[config.mk]
export PLATFORM = asap7
export DESIGN_NAME = fetch_unit
export DESIGN_NICKNAME = d
export VERILOG_FILES = /design/src/rtl/cpu_pkg.sv /design/src/rtl/pc_counter.sv /design/src/rtl/fetch_unit.sv
export SDC_FILE = /design/constraint.sdc
export NUM_CORES = 1
export LEC_CHECK = 0
export BUFFER_PORTS_ARGS = -buffer_cell BUFx3_ASAP7_75t_R
export CAP_MARGIN = 20
export CELL_PAD_IN_SITES_DETAIL_PLACEMENT = 0
export CELL_PAD_IN_SITES_GLOBAL_PLACEMENT = 2
export CORE_ASPECT_RATIO = 1.4
export CORE_UTILIZATION = 36
export CORNER = TC
export CTS_CLUSTER_SIZE = 20
export DETAILED_ROUTE_END_ITERATION = 10
export PLACE_DENSITY = 0.95
export SKIP_CTS_REPAIR_TIMING = 1
export SYNTH_ARGS = -nofsm -noshare
export SYNTH_HDL_FRONTEND = slang
export SYNTH_SLANG_ARGS = --single-unit
[constraint.sdc]
# times in ps, capacitances in fF
create_clock -name clk -period 420 [get_ports clk]
set_input_delay 84 -clock clk [delete_from_list [all_inputs] [get_ports clk]]
set_output_delay 84 -clock clk [all_outputs]
set_load 10 [all_outputs]
[src/rtl/cpu_pkg.sv]
// Shared CPU definitions: instruction width, fetch FSM
// encoding and instruction-class field position.
package cpu_pkg;

    localparam int INSTR_W = 24;

    localparam logic [INSTR_W-1:0] NOP_CODE = 24'h000000;

    // Instruction-class field, decoded by control_unit.
    localparam int CLASS_HI = 23;
    localparam int CLASS_LO = 22;

    typedef enum logic [1:0] {
        FETCH = 2'd0,
        ISSUE = 2'd1,
        DRAIN = 2'd2
    } fetch_state_e;

    function automatic logic [1:0] instr_class(
        input logic [INSTR_W-1:0] word
    );
        return word[CLASS_HI:CLASS_LO];
    endfunction

endpackage

[src/rtl/pc_counter.sv]
// Next-fetch address register: a branch load wins
// over the sequential increment.
module pc_counter #(
    parameter int                ADDR_W   = 8,
    parameter logic [ADDR_W-1:0] RESET_PC = '0
) (
    input  logic              clk,
    input  logic              reset_n,
    input  logic              load,
    input  logic              incr,
    input  logic [ADDR_W-1:0] target,
    output logic [ADDR_W-1:0] value
);

    // Load, increment (wrapping) or hold the address.
    always_ff @(posedge clk) begin
        if (!reset_n) begin
            value <= RESET_PC;
        end else if (load) begin
            value <= target;
        end else if (incr) begin
            value <= value + ADDR_W'(1);
        end
    end

endmodule

[src/rtl/fetch_unit.sv]
// Instruction fetch stage: req/ack fetch into the
// instruction register, with stall, redirect and drain.
module fetch_unit
    import cpu_pkg::*;
#(
    parameter int                ADDR_W   = 8,
    parameter int                INSTR_W  = cpu_pkg::INSTR_W,
    parameter logic [ADDR_W-1:0] RESET_PC = '0
) (
    input  logic               clk,
    input  logic               reset_n,
    output logic               imem_req,
    output logic [ADDR_W-1:0]  imem_addr,
    input  logic               imem_ack,
    input  logic [INSTR_W-1:0] imem_rdata,
    output logic [INSTR_W-1:0] code,
    output logic               code_valid,
    output logic [ADDR_W-1:0]  pc,
    input  logic               stall,
    input  logic               branch_taken,
    input  logic [ADDR_W-1:0]  branch_target
);

    fetch_state_e state_q;
    fetch_state_e state_d;

    logic [ADDR_W-1:0] pc_next;
    logic [ADDR_W-1:0] addr_q;
    logic              pc_load;
    logic              pc_incr;
    logic              take;
    logic              squash;
    logic              req_raw;

    pc_counter #(
        .ADDR_W   (ADDR_W),
        .RESET_PC (RESET_PC)
    ) u_pc_counter (
        .clk     (clk),
        .reset_n (reset_n),
        .load    (pc_load),
        .incr    (pc_incr),
        .target  (branch_target),
        .value   (pc_next)
    );

    // State register.
    always_ff @(posedge clk) begin
        if (!reset_n) begin
            state_q <= FETCH;
        end else begin
            state_q <= state_d;
        end
    end

    // Next state and control strobes; branch beats stall and ack.
    always_comb begin
        state_d = state_q;
        req_raw = 1'b0;
        pc_load = 1'b0;
        pc_incr = 1'b0;
        take    = 1'b0;
        squash  = 1'b0;
        unique case (state_q)
            FETCH: begin
                req_raw = 1'b1;
                if (branch_taken) begin
                    pc_load = 1'b1;
                    state_d = imem_ack ? FETCH : DRAIN;
                end else if (imem_ack) begin
                    take    = 1'b1;
                    pc_incr = 1'b1;
                    state_d = ISSUE;
                end
            end
            ISSUE: begin
                if (branch_taken) begin
                    pc_load = 1'b1;
                    squash  = 1'b1;
                    state_d = FETCH;
                end else if (code_valid && !stall) begin
                    squash  = 1'b1;
                    state_d = FETCH;
                end
            end
            DRAIN: begin
                req_raw = 1'b1;
                if (branch_taken) begin
                    pc_load = 1'b1;
                end else if (imem_ack) begin
                    state_d = FETCH;
                end
            end
            default: begin
                state_d = FETCH;
            end
        endcase
    end

    assign imem_req  = req_raw && reset_n;
    assign imem_addr = (state_q == DRAIN) ? addr_q : pc_next;

    // Remember the outstanding address so a drain can hold it.
    always_ff @(posedge clk) begin
        if (!reset_n) begin
            addr_q <= RESET_PC;
        end else if (state_q == FETCH) begin
            addr_q <= pc_next;
        end
    end

    // Instruction register; a squash drops valid but keeps code.
    always_ff @(posedge clk) begin
        if (!reset_n) begin
            code       <= NOP_CODE;
            code_valid <= 1'b0;
            pc         <= RESET_PC;
        end else if (take) begin
            code       <= imem_rdata;
            code_valid <= 1'b1;
            pc         <= pc_next;
        end else if (squash) begin
            code_valid <= 1'b0;
        end
    end

    a_ack_needs_req: assert property (
        @(posedge clk) disable iff (!reset_n)
        imem_ack |-> imem_req
    );

    a_valid_in_issue: assert property (
        @(posedge clk) disable iff (!reset_n)
        code_valid |-> (state_q == ISSUE)
    );

endmodule

[asap7_excerpts/config.mk]
# From asap7/config.mk (excerpt)
# The design's config.mk overrides what is set with ?=.
export DONT_USE_CELLS          = *x1p*_ASAP7* *xp*_ASAP7*
export DONT_USE_CELLS          += SDF* ICG*
export MIN_ROUTING_LAYER       ?= M2
export MIN_CLK_ROUTING_LAYER   ?= M4
export MAX_ROUTING_LAYER       ?= M7
[asap7_excerpts/tech.lef]
# From asap7/lef/asap7_tech_1x_201209.lef (excerpt)
LAYER M1
  TYPE ROUTING ;
  DIRECTION VERTICAL ;
  PITCH 0.036 ;
  WIDTH 0.018 ;
END M1
LAYER M2
  TYPE ROUTING ;
  DIRECTION HORIZONTAL ;
  WIDTH 0.018 ;
  PITCH 0.045 0.036 ;
END M2
LAYER M3
  TYPE ROUTING ;
  DIRECTION VERTICAL ;
  PITCH 0.036 ;
  WIDTH 0.018 ;
END M3
LAYER M4
  TYPE ROUTING ;
  DIRECTION HORIZONTAL ;
  PITCH 0.048 ;
  WIDTH 0.024 ;
END M4
LAYER M5
  TYPE ROUTING ;
  DIRECTION VERTICAL ;
  PITCH 0.048 ;
  WIDTH 0.024 ;
END M5
LAYER M6
  TYPE ROUTING ;
  DIRECTION HORIZONTAL ;
  PITCH 0.064 ;
  WIDTH 0.032 ;
END M6
LAYER M7
  TYPE ROUTING ;
  DIRECTION VERTICAL ;
  PITCH 0.064 ;
  WIDTH 0.032 ;
  TYPE ROUTING ;
  DIRECTION VERTICAL ;
END M7
# From asap7/lef/asap7sc7p5t_28_R_1x_220121a.lef (excerpt)
SITE asap7sc7p5t
  CLASS CORE ;
  SIZE 0.054 BY 0.270 ;
END asap7sc7p5t
[asap7_excerpts/setRC.tcl]
# From asap7/setRC.tcl (excerpt)
# Resistance in kohm and capacitance in fF, per um of wire. Final timing uses extracted values instead.
set_layer_rc -layer M2 -resistance 4.62311E-02 -capacitance 1.84542E-01
set_layer_rc -layer M3 -resistance 3.63251E-02 -capacitance 1.53955E-01
set_layer_rc -layer M4 -resistance 2.03083E-02 -capacitance 1.89434E-01
set_layer_rc -layer M5 -resistance 1.93005E-02 -capacitance 1.71593E-01
set_layer_rc -layer M6 -resistance 1.18619E-02 -capacitance 1.76146E-01
set_layer_rc -layer M7 -resistance 1.25311E-02 -capacitance 1.47030E-01
set_wire_rc -signal -resistance 3.23151E-02 -capacitance 1.73323E-01
set_wire_rc -clock -resistance 5.13971E-02 -capacitance 1.44549E-01
[asap7_excerpts/cells.lib]
/* An excerpt, not the whole library; the values are those that the flow read. It holds, for a
   selection of cell families, the type with the most instances after synthesis. Some cells of the
   worst setup path after synthesis are included. Delay tables are given for some arcs of that path,
   cut to the rows and columns near its slews and loads. Units and nominal conditions, the same in
   each file, are given once. Everything else is left out. */
/* asap7/lib/NLDM/asap7sc7p5t_INVBUF_RVT_TT_nldm_220122.lib.gz */
library (asap7sc7p5t_INVBUF_RVT_TT_nldm_211120) {
  delay_model : table_lookup;
  capacitive_load_unit (1,ff);
  leakage_power_unit : "1pW";
  time_unit : "1ps";
  voltage_unit : "1V";
  input_threshold_pct_fall : 50;
  input_threshold_pct_rise : 50;
  nom_temperature : 25;
  nom_voltage : 0.7;
  output_threshold_pct_fall : 50;
  output_threshold_pct_rise : 50;
  slew_lower_threshold_pct_fall : 10;
  slew_lower_threshold_pct_rise : 10;
  slew_upper_threshold_pct_fall : 90;
  slew_upper_threshold_pct_rise : 90;
  operating_conditions (PVT_0P7V_25C) {
    process : 1;
    temperature : 25;
    voltage : 0.7;
  }
  lu_table_template (delay_template_7x7_x1) {
    variable_1 : input_net_transition;
    variable_2 : total_output_net_capacitance;
  }
  cell (BUFx6f_ASAP7_75t_R) {
    area : 0.1458;
    pin (Y) {
      direction : output;
      function : "A";
      timing () {
        related_pin : "A";
        timing_sense : positive_unate;
        timing_type : combinational;
        cell_fall (delay_template_7x7_x1) {
          index_1 ("20, 40");
          index_2 ("5.76, 11.52");
          values ( \
            "23.4789, 27.2467", \
            "29.6023, 33.501" \
          );
        }
      }
    }
    pin (A) {
      direction : input;
      capacitance : 1.20287;
    }
  }
  cell (INVx1_ASAP7_75t_R) {
    area : 0.04374;
    leakage_power () {
      value : 51.1588;
    }
    pin (Y) {
      direction : output;
      function : "!A";
      timing () {
        related_pin : "A";
        timing_sense : negative_unate;
        timing_type : combinational;
        cell_rise (delay_template_7x7_x1) {
          index_1 ("5, 10, 20, 40");
          index_2 ("5.76, 11.52, 23.04");
          values ( \
            "26.9756, 49.6911, 95.0852", \
            "28.738, 51.4415, 96.774", \
            "32.4575, 55.0418, 100.506", \
            "39.9619, 62.513, 107.798" \
          );
        }
      }
    }
    pin (A) {
      direction : input;
      capacitance : 0.619928;
    }
  }
}
/* asap7/lib/NLDM/asap7sc7p5t_OA_RVT_TT_nldm_211120.lib.gz */
library (asap7sc7p5t_OA_RVT_TT_nldm_211120) {
  cell (OA211x2_ASAP7_75t_R) {
    area : 0.11664;
    leakage_power () {
      value : 158.446;
    }
    pin (Y) {
      direction : output;
      function : "(A1 * B * C) + (A2 * B * C)";
    }
    pin (A1) {
      direction : input;
      capacitance : 0.488092;
    }
    pin (A2) {
      direction : input;
      capacitance : 0.516908;
    }
    pin (B) {
      direction : input;
      capacitance : 0.393812;
    }
    pin (C) {
      direction : input;
      capacitance : 0.404454;
    }
  }
}
/* asap7/lib/NLDM/asap7sc7p5t_SEQ_RVT_TT_nldm_220123.lib */
library (asap7sc7p5t_SEQ_RVT_TT_nldm_220123) {
  lu_table_template (delay_template_7x7) {
    variable_1 : input_net_transition;
    variable_2 : total_output_net_capacitance;
  }
  cell (DFFHQNx1_ASAP7_75t_R) {
    area : 0.2916;
    leakage_power () {
      value : 229.737;
    }
    pin (QN) {
      direction : output;
      function : "IQN";
      timing () {
        related_pin : "CLK";
        timing_sense : non_unate;
        timing_type : rising_edge;
        cell_fall (delay_template_7x7) {
          index_1 ("5, 10");
          index_2 ("0.72, 1.44, 2.88");
          values ( \
            "45.3965, 50.6291, 58.9449", \
            "47.1353, 52.3665, 60.6831" \
          );
        }
      }
    }
    pin (CLK) {
      direction : input;
      capacitance : 0.474736;
    }
    pin (D) {
      direction : input;
      capacitance : 0.558822;
    }
    ff (IQN,IQNN) {
      clocked_on : "CLK";
      next_state : "!D";
    }
  }
}
/* asap7/lib/NLDM/asap7sc7p5t_SIMPLE_RVT_TT_nldm_211120.lib.gz */
library (asap7sc7p5t_SIMPLE_RVT_TT_nldm_211120) {
  lu_table_template (delay_template_7x7_x1) {
    variable_1 : input_net_transition;
    variable_2 : total_output_net_capacitance;
  }
  cell (NAND2x1_ASAP7_75t_R) {
    area : 0.08748;
    leakage_power () {
      value : 91.2355;
    }
    pin (Y) {
      direction : output;
      function : "(!A) + (!B)";
      timing () {
        related_pin : "A";
        timing_sense : negative_unate;
        timing_type : combinational;
        cell_fall (delay_template_7x7_x1) {
          index_1 ("20, 40, 80");
          index_2 ("5.76, 11.52");
          values ( \
            "25.8649, 42.3261", \
            "30.6774, 47.2905", \
            "38.1793, 56.6533" \
          );
        }
      }
    }
    pin (A) {
      direction : input;
      capacitance : 0.990183;
    }
    pin (B) {
      direction : input;
      capacitance : 0.990331;
    }
  }
  cell (OR2x2_ASAP7_75t_R) {
    area : 0.08748;
    leakage_power () {
      value : 150.186;
    }
    pin (Y) {
      direction : output;
      function : "(A) + (B)";
    }
    pin (A) {
      direction : input;
      capacitance : 0.506717;
    }
    pin (B) {
      direction : input;
      capacitance : 0.520764;
    }
  }
}
After elaboration in Yosys (flattened, before gate mapping):

Cells that the tools add are included.

* register bits after elaboration: 51
* latch bits: 0
* memory bits (writable): 0
* bits in read-only memories: 0
* input port bits: 37
* word-level logic and storage cells: 44
* memories: 0

* $add $sub $neg: 1
* multiply operators: 0
* divide/modulo/power cells: 0
* $lt $le $gt $ge: 0
* equal/unequal tests: 6
* shifts and indexed selects: 0
* multiplexer cells: 22
* bitwise logic cells: 0
* reduce and logical (&&, ||, !) cells: 9

Operators by type and width (number)
* $mux 8: 3
* $mux 2: 7
* $mux 1: 11
* $add 8x1->8 const B: 1
* $ne 3x3->1 const B: 2
* $pmux 2 s3: 1
* $ne 2x2->1 const B: 2
* $reduce_and 4->1: 1
* $reduce_bool 2->1: 2
* $reduce_or 3->1: 1
* $eq 2x1->1 const B: 1
* $eq 2x2->1 const B: 1
* $logic_and 1x1->1: 2
* $logic_not 2->1: 1
* $reduce_or 2->1: 1
* $logic_not 1->1: 1

Depth between registers and ports, before layout:

* word-level depth: 7
* mapped depth: 7
* gate-level depth less buffers: 4

Modules after synthesis:

From an unflattened synthesis, not the netlist that was laid out.

* cells, all modules: 282
* area total of the unflattened synthesis: 35.488 um^2

By module, submodules not included
* fetch_unit: instances 1, cells an instance 221, area an instance 28.314 um^2, sequential area each 12.539 um^2
* pc_counter: instances 1, cells an instance 61, area an instance 7.173 um^2, sequential area each 2.333 um^2

Worst setup path after synthesis:

No wires, ideal clock.

* kind: flip-flop to output port
* start: reg state_q[1]
* end: out imem_addr[0]
* data arrival time: 202.3 ps
* path slack: 133.7 ps
* stages on the path, launching flop included: 5
* path buffers: 1
* cells stage by stage: DFFHQNx1 > BUFx6f > INVx1 > NAND2x1 > AOI21x1

* longest elaborated chain between the ends: 2

RTL lines
* start, declared: line fetch_unit.sv:24 `fetch_state_e state_q;`
* start signal, assigned: line fetch_unit.sv:52 `state_q <= state_d;`
* $eq 2x2->1: line fetch_unit.sv:101 `assign imem_addr = (state_q == DRAIN) ? addr_q : pc_next;`
* $mux 8: line fetch_unit.sv:101
* end, declared: line fetch_unit.sv:13 `output logic [ADDR_W-1:0] imem_addr,`

No other way between the ends.

Worst setup path after layout:

* start: reg state_q[1]
* end: out imem_addr[1]

Same word-level chain as after synthesis.

Use of the excerpt's cells after synthesis:

Instances and area
* DFFHQNx1: number 51, area 14.872 um^2
* INVx1: number 47, area 2.056 um^2
* OA211x2: number 40, area 4.666 um^2
* OR2x2: number 24, area 2.100 um^2
* NAND2x1: number 16, area 1.400 um^2
* BUFx6f: number 5, area 0.729 um^2
* types not in the excerpt (25): number 91, area 10.016 um^2
* total: number 274, area 35.838 um^2

Cell delays on the worst setup path before layout:

No wires, ideal clock.

* kind: flip-flop to output port
* clock arrival at the launching flip-flop: 0.0 ps

Arcs
* DFFHQNx1: timing arc CLK -> QN, edges rise -> fall, slew at the input 0.0 ps, fanout 1, output load 1.20 fF, cell delay 47.2 ps, arrival at the output 47.2 ps
* BUFx6f: timing arc A -> Y, edges fall -> fall, slew at the input 22.9 ps, fanout 7, output load 5.89 fF, cell delay 24.5 ps, arrival at the output 71.6 ps
* INVx1: timing arc A -> Y, edges fall -> rise, slew at the input 11.7 ps, fanout 10, output load 6.26 fF, cell delay 31.3 ps, arrival at the output 103.0 ps
* NAND2x1: timing arc A -> Y, edges rise -> fall, slew at the input 56.9 ps, fanout 8, output load 7.70 fF, cell delay 39.7 ps, arrival at the output 142.7 ps
* AOI21x1: timing arc A2 -> Y, edges fall -> rise, slew at the input 54.9 ps, fanout 1, output load 10.00 fF, cell delay 59.6 ps, arrival at the output 202.3 ps

* data arrival time: 202.3 ps
* data required time: 336.0 ps
* path slack: 133.7 ps

==> results.cfg <==
[critical_path]
cp-end-kind = output pin
critPathRequiredTime_ps = 336
cpPeakStageDelay_ps = 82
critPathKind = reg2out
cp_data_arrival_time_ps = 308
worst_r2r_path_depth = 6
critPathLaunchType = register
cp_slowest_cell = DFFHQNx1
crit_path_max_fanout = 10
worstPathCellList = INVx1 -> NAND2x1 -> AOI21x1 -> BUFx3

[routing]
num_vias = 2560
drc = 0
wl_per_cell_um = 1.78
viasPerCell = 6.01
drt_wl_total_um = 758
dr.pass1.iters = 3
postRouteAntennaNets = 0
drtIter0Drc = 79

[floorplan]
num_rows = 43
die-height_um = 13.8
die_w_um = 10.4
fp.coreArea_um2 = 97.2
ioPinCount = 79
die-area_um2 = 144
start_util = 0.369

[layout]
diodes = 0
fin_util = 0.454
synthToLayoutAreaGrowth_pct = 23.1
instances_no_fill = 426
nNetsFinal = 376
drive_above_1_share = 0.521

[synth]
synthArstFlopShare = 0
avgSynthCellArea_um2 = 0.131
yosysTopAreaCellShare = 0.415
syn_inst = 274
synth_common_cells = DFFHQNx1 (51), INVx1 (47), OA211x2 (40)
synth_fp_nets = 311
yosys_warnings = 1
synth_top_cell_by_area = DFFHQNx1
syn_area_um2 = 35.8
yosys_most_used_dff = DFFHQNx1
synth_area_leaders = DFFHQNx1 (41%), OA211x2 (13%), OR2x2 (5.9%)
synthDistinctLibCells = 31
yosysMostFrequentCell = DFFHQNx1
synth_seq_cells = 51
ys_seq_area_frac = 0.415

[sta]
final_hold_viol_count = 0
fin_worst_skew_ps = 3.03
setup-violations-final = 0
post-route-min-period_ps = 392
fin_tns_setup_ps = 0
rsz0062_at_grt = false
finalCritPeriodShare = 0.934
slew_headroom = 0.695
whs_ps = 44.7
achievable-frequency_mhz = 2550
tightest_slew_ps = 97.7
slew_viol_final = 0
fin_ws_ps = 27.9

[global_routing]
track_usage = 0.0640
overflow = 0
grt_pass1_wl_um = 1200
grt_max_degree = 49
top_usage_layer = M2
m4_usage = 0.0220
grt_pass1_vias = 2443
m2_usage = 0.136
gr-usage-m3 = 0.132

[clocking]
cts_tree = built
root_buffer = BUFx4
cts_buffer_depth = 2
cts_sinks = 51
cts_htree_levels = 2
clk_pin_slew_worst_paths_ps = 27
cts_made_buffers = 5
clk_latency_ps = 58

[pwr]
ir_drop_mv = 3.12
cellLeakagePower_uw = 0.0414
power.density_mw_per_mm2 = 8370

[job]
drv_cap = 0

[hold_path]
holdPathStages = 2
hold_path_class = in2reg

[place]
dp.cells = 418
io_buffers = 78
gp_congestion = 0.525
place_hpwl_um = 566
dp_slack_ps = 93.4

[run_status]
status = complete, no violations
[where the power goes]
part	switching, uW	internal (uW)
Clock	45.8	57.6
Sequential	7.45	157
Combinational	62.6	39.4
Total	116	254
[critical path: cells and delay by family, from the launching register on]
kind / cells / cell delay [ps]
AOI/OAI and AO/OA: 1 / 19
buffers and inverters: 2 / 82
and+or+nand+nor: 1 / 64
DFF: 1 / 82
[cell type report]
| type | count | area, um^2 |
|---|---|---|
| flip-flops and latches | 51 | 14.9 |
| fillers | 517 | 53.0 |
| inverters | 48 | 2.13 |
| well taps | 86 | 2.51 |
| repair buffers | 82 | 7.17 |
| clock buffers | 8 | 1.22 |
| multi-input cells | 151 | 16.2 |
[placed cells by master, fill, tap and decap left out]
cell       n
AO31x2     2
INVx3      1
OR4x1      5
BUFx2      1
MAJx2      1
DFFHQNx1  51
INVx1     47
OA31x2     2
NOR2x1     3
OAI21x1    1
BUFx10     1
AO21x1     2
NAND2x2    1
OAI22x1    2
OA21x2    11
BUFx4      5
AND3x1     9
NAND2x1   16
AND3x2     1
OA211x2   40
AND2x2     2
AO32x1     7
AND2x4     1
OR2x2     24
AOI21x1   14
BUFx3     82
AND4x1     3
OR3x1      2
BUFx24     1
OR5x1      1
NOR2x2     1
[metrics by stage]
stage	cell area [um^2]	power [uW]
after detailed placement	42.9	273
after global routing	44.1	380
after CTS	44.1	373
after global placement	42.9	272
after floorplan	35.8	251
final	44.1	370
[state kept, by name (all words and copies together) (netlist names)]
register / count
u_pc_counter.value: 8
code: 24
state_q: 2
addr_q: 8
pc: 8
code_valid: 1
[kinds of logic (layout without fill, tap and decap cells)]
group | after synthesis | count (layout) | synth area share
AO/OA/AOI/OAI | 81 | 81 | 0.271
adder cells (fa/ha/maj) | 1 | 1 | 0.00366
buffers and inverters | 72 | 138 | 0.132
flip-flops | 51 | 51 | 0.415
AND/OR/NAND/NOR | 69 | 69 | 0.178
[worst paths after layout]
kind                          from               endpoint  slack (ps)
setup / recovery        state_q[1]           imem_addr[1]          28
hold / removal    branch_target[3]  u_pc_counter.value[3]          45
setup reg to reg        state_q[0]                code[0]         135
hold reg to reg              pc[7]                  pc[7]          70
[layer usage]
metal	routed length (um)	part of all wire	up-vias
M1	-	-	1052
M2	286	0.38	1343
M3	380	0.50	124
M4	59	0.078	41
M5	31	0.041	0
M6	0	0	0
M7	0	0	-
Note: power is estimated with default switching activity, not from simulation.
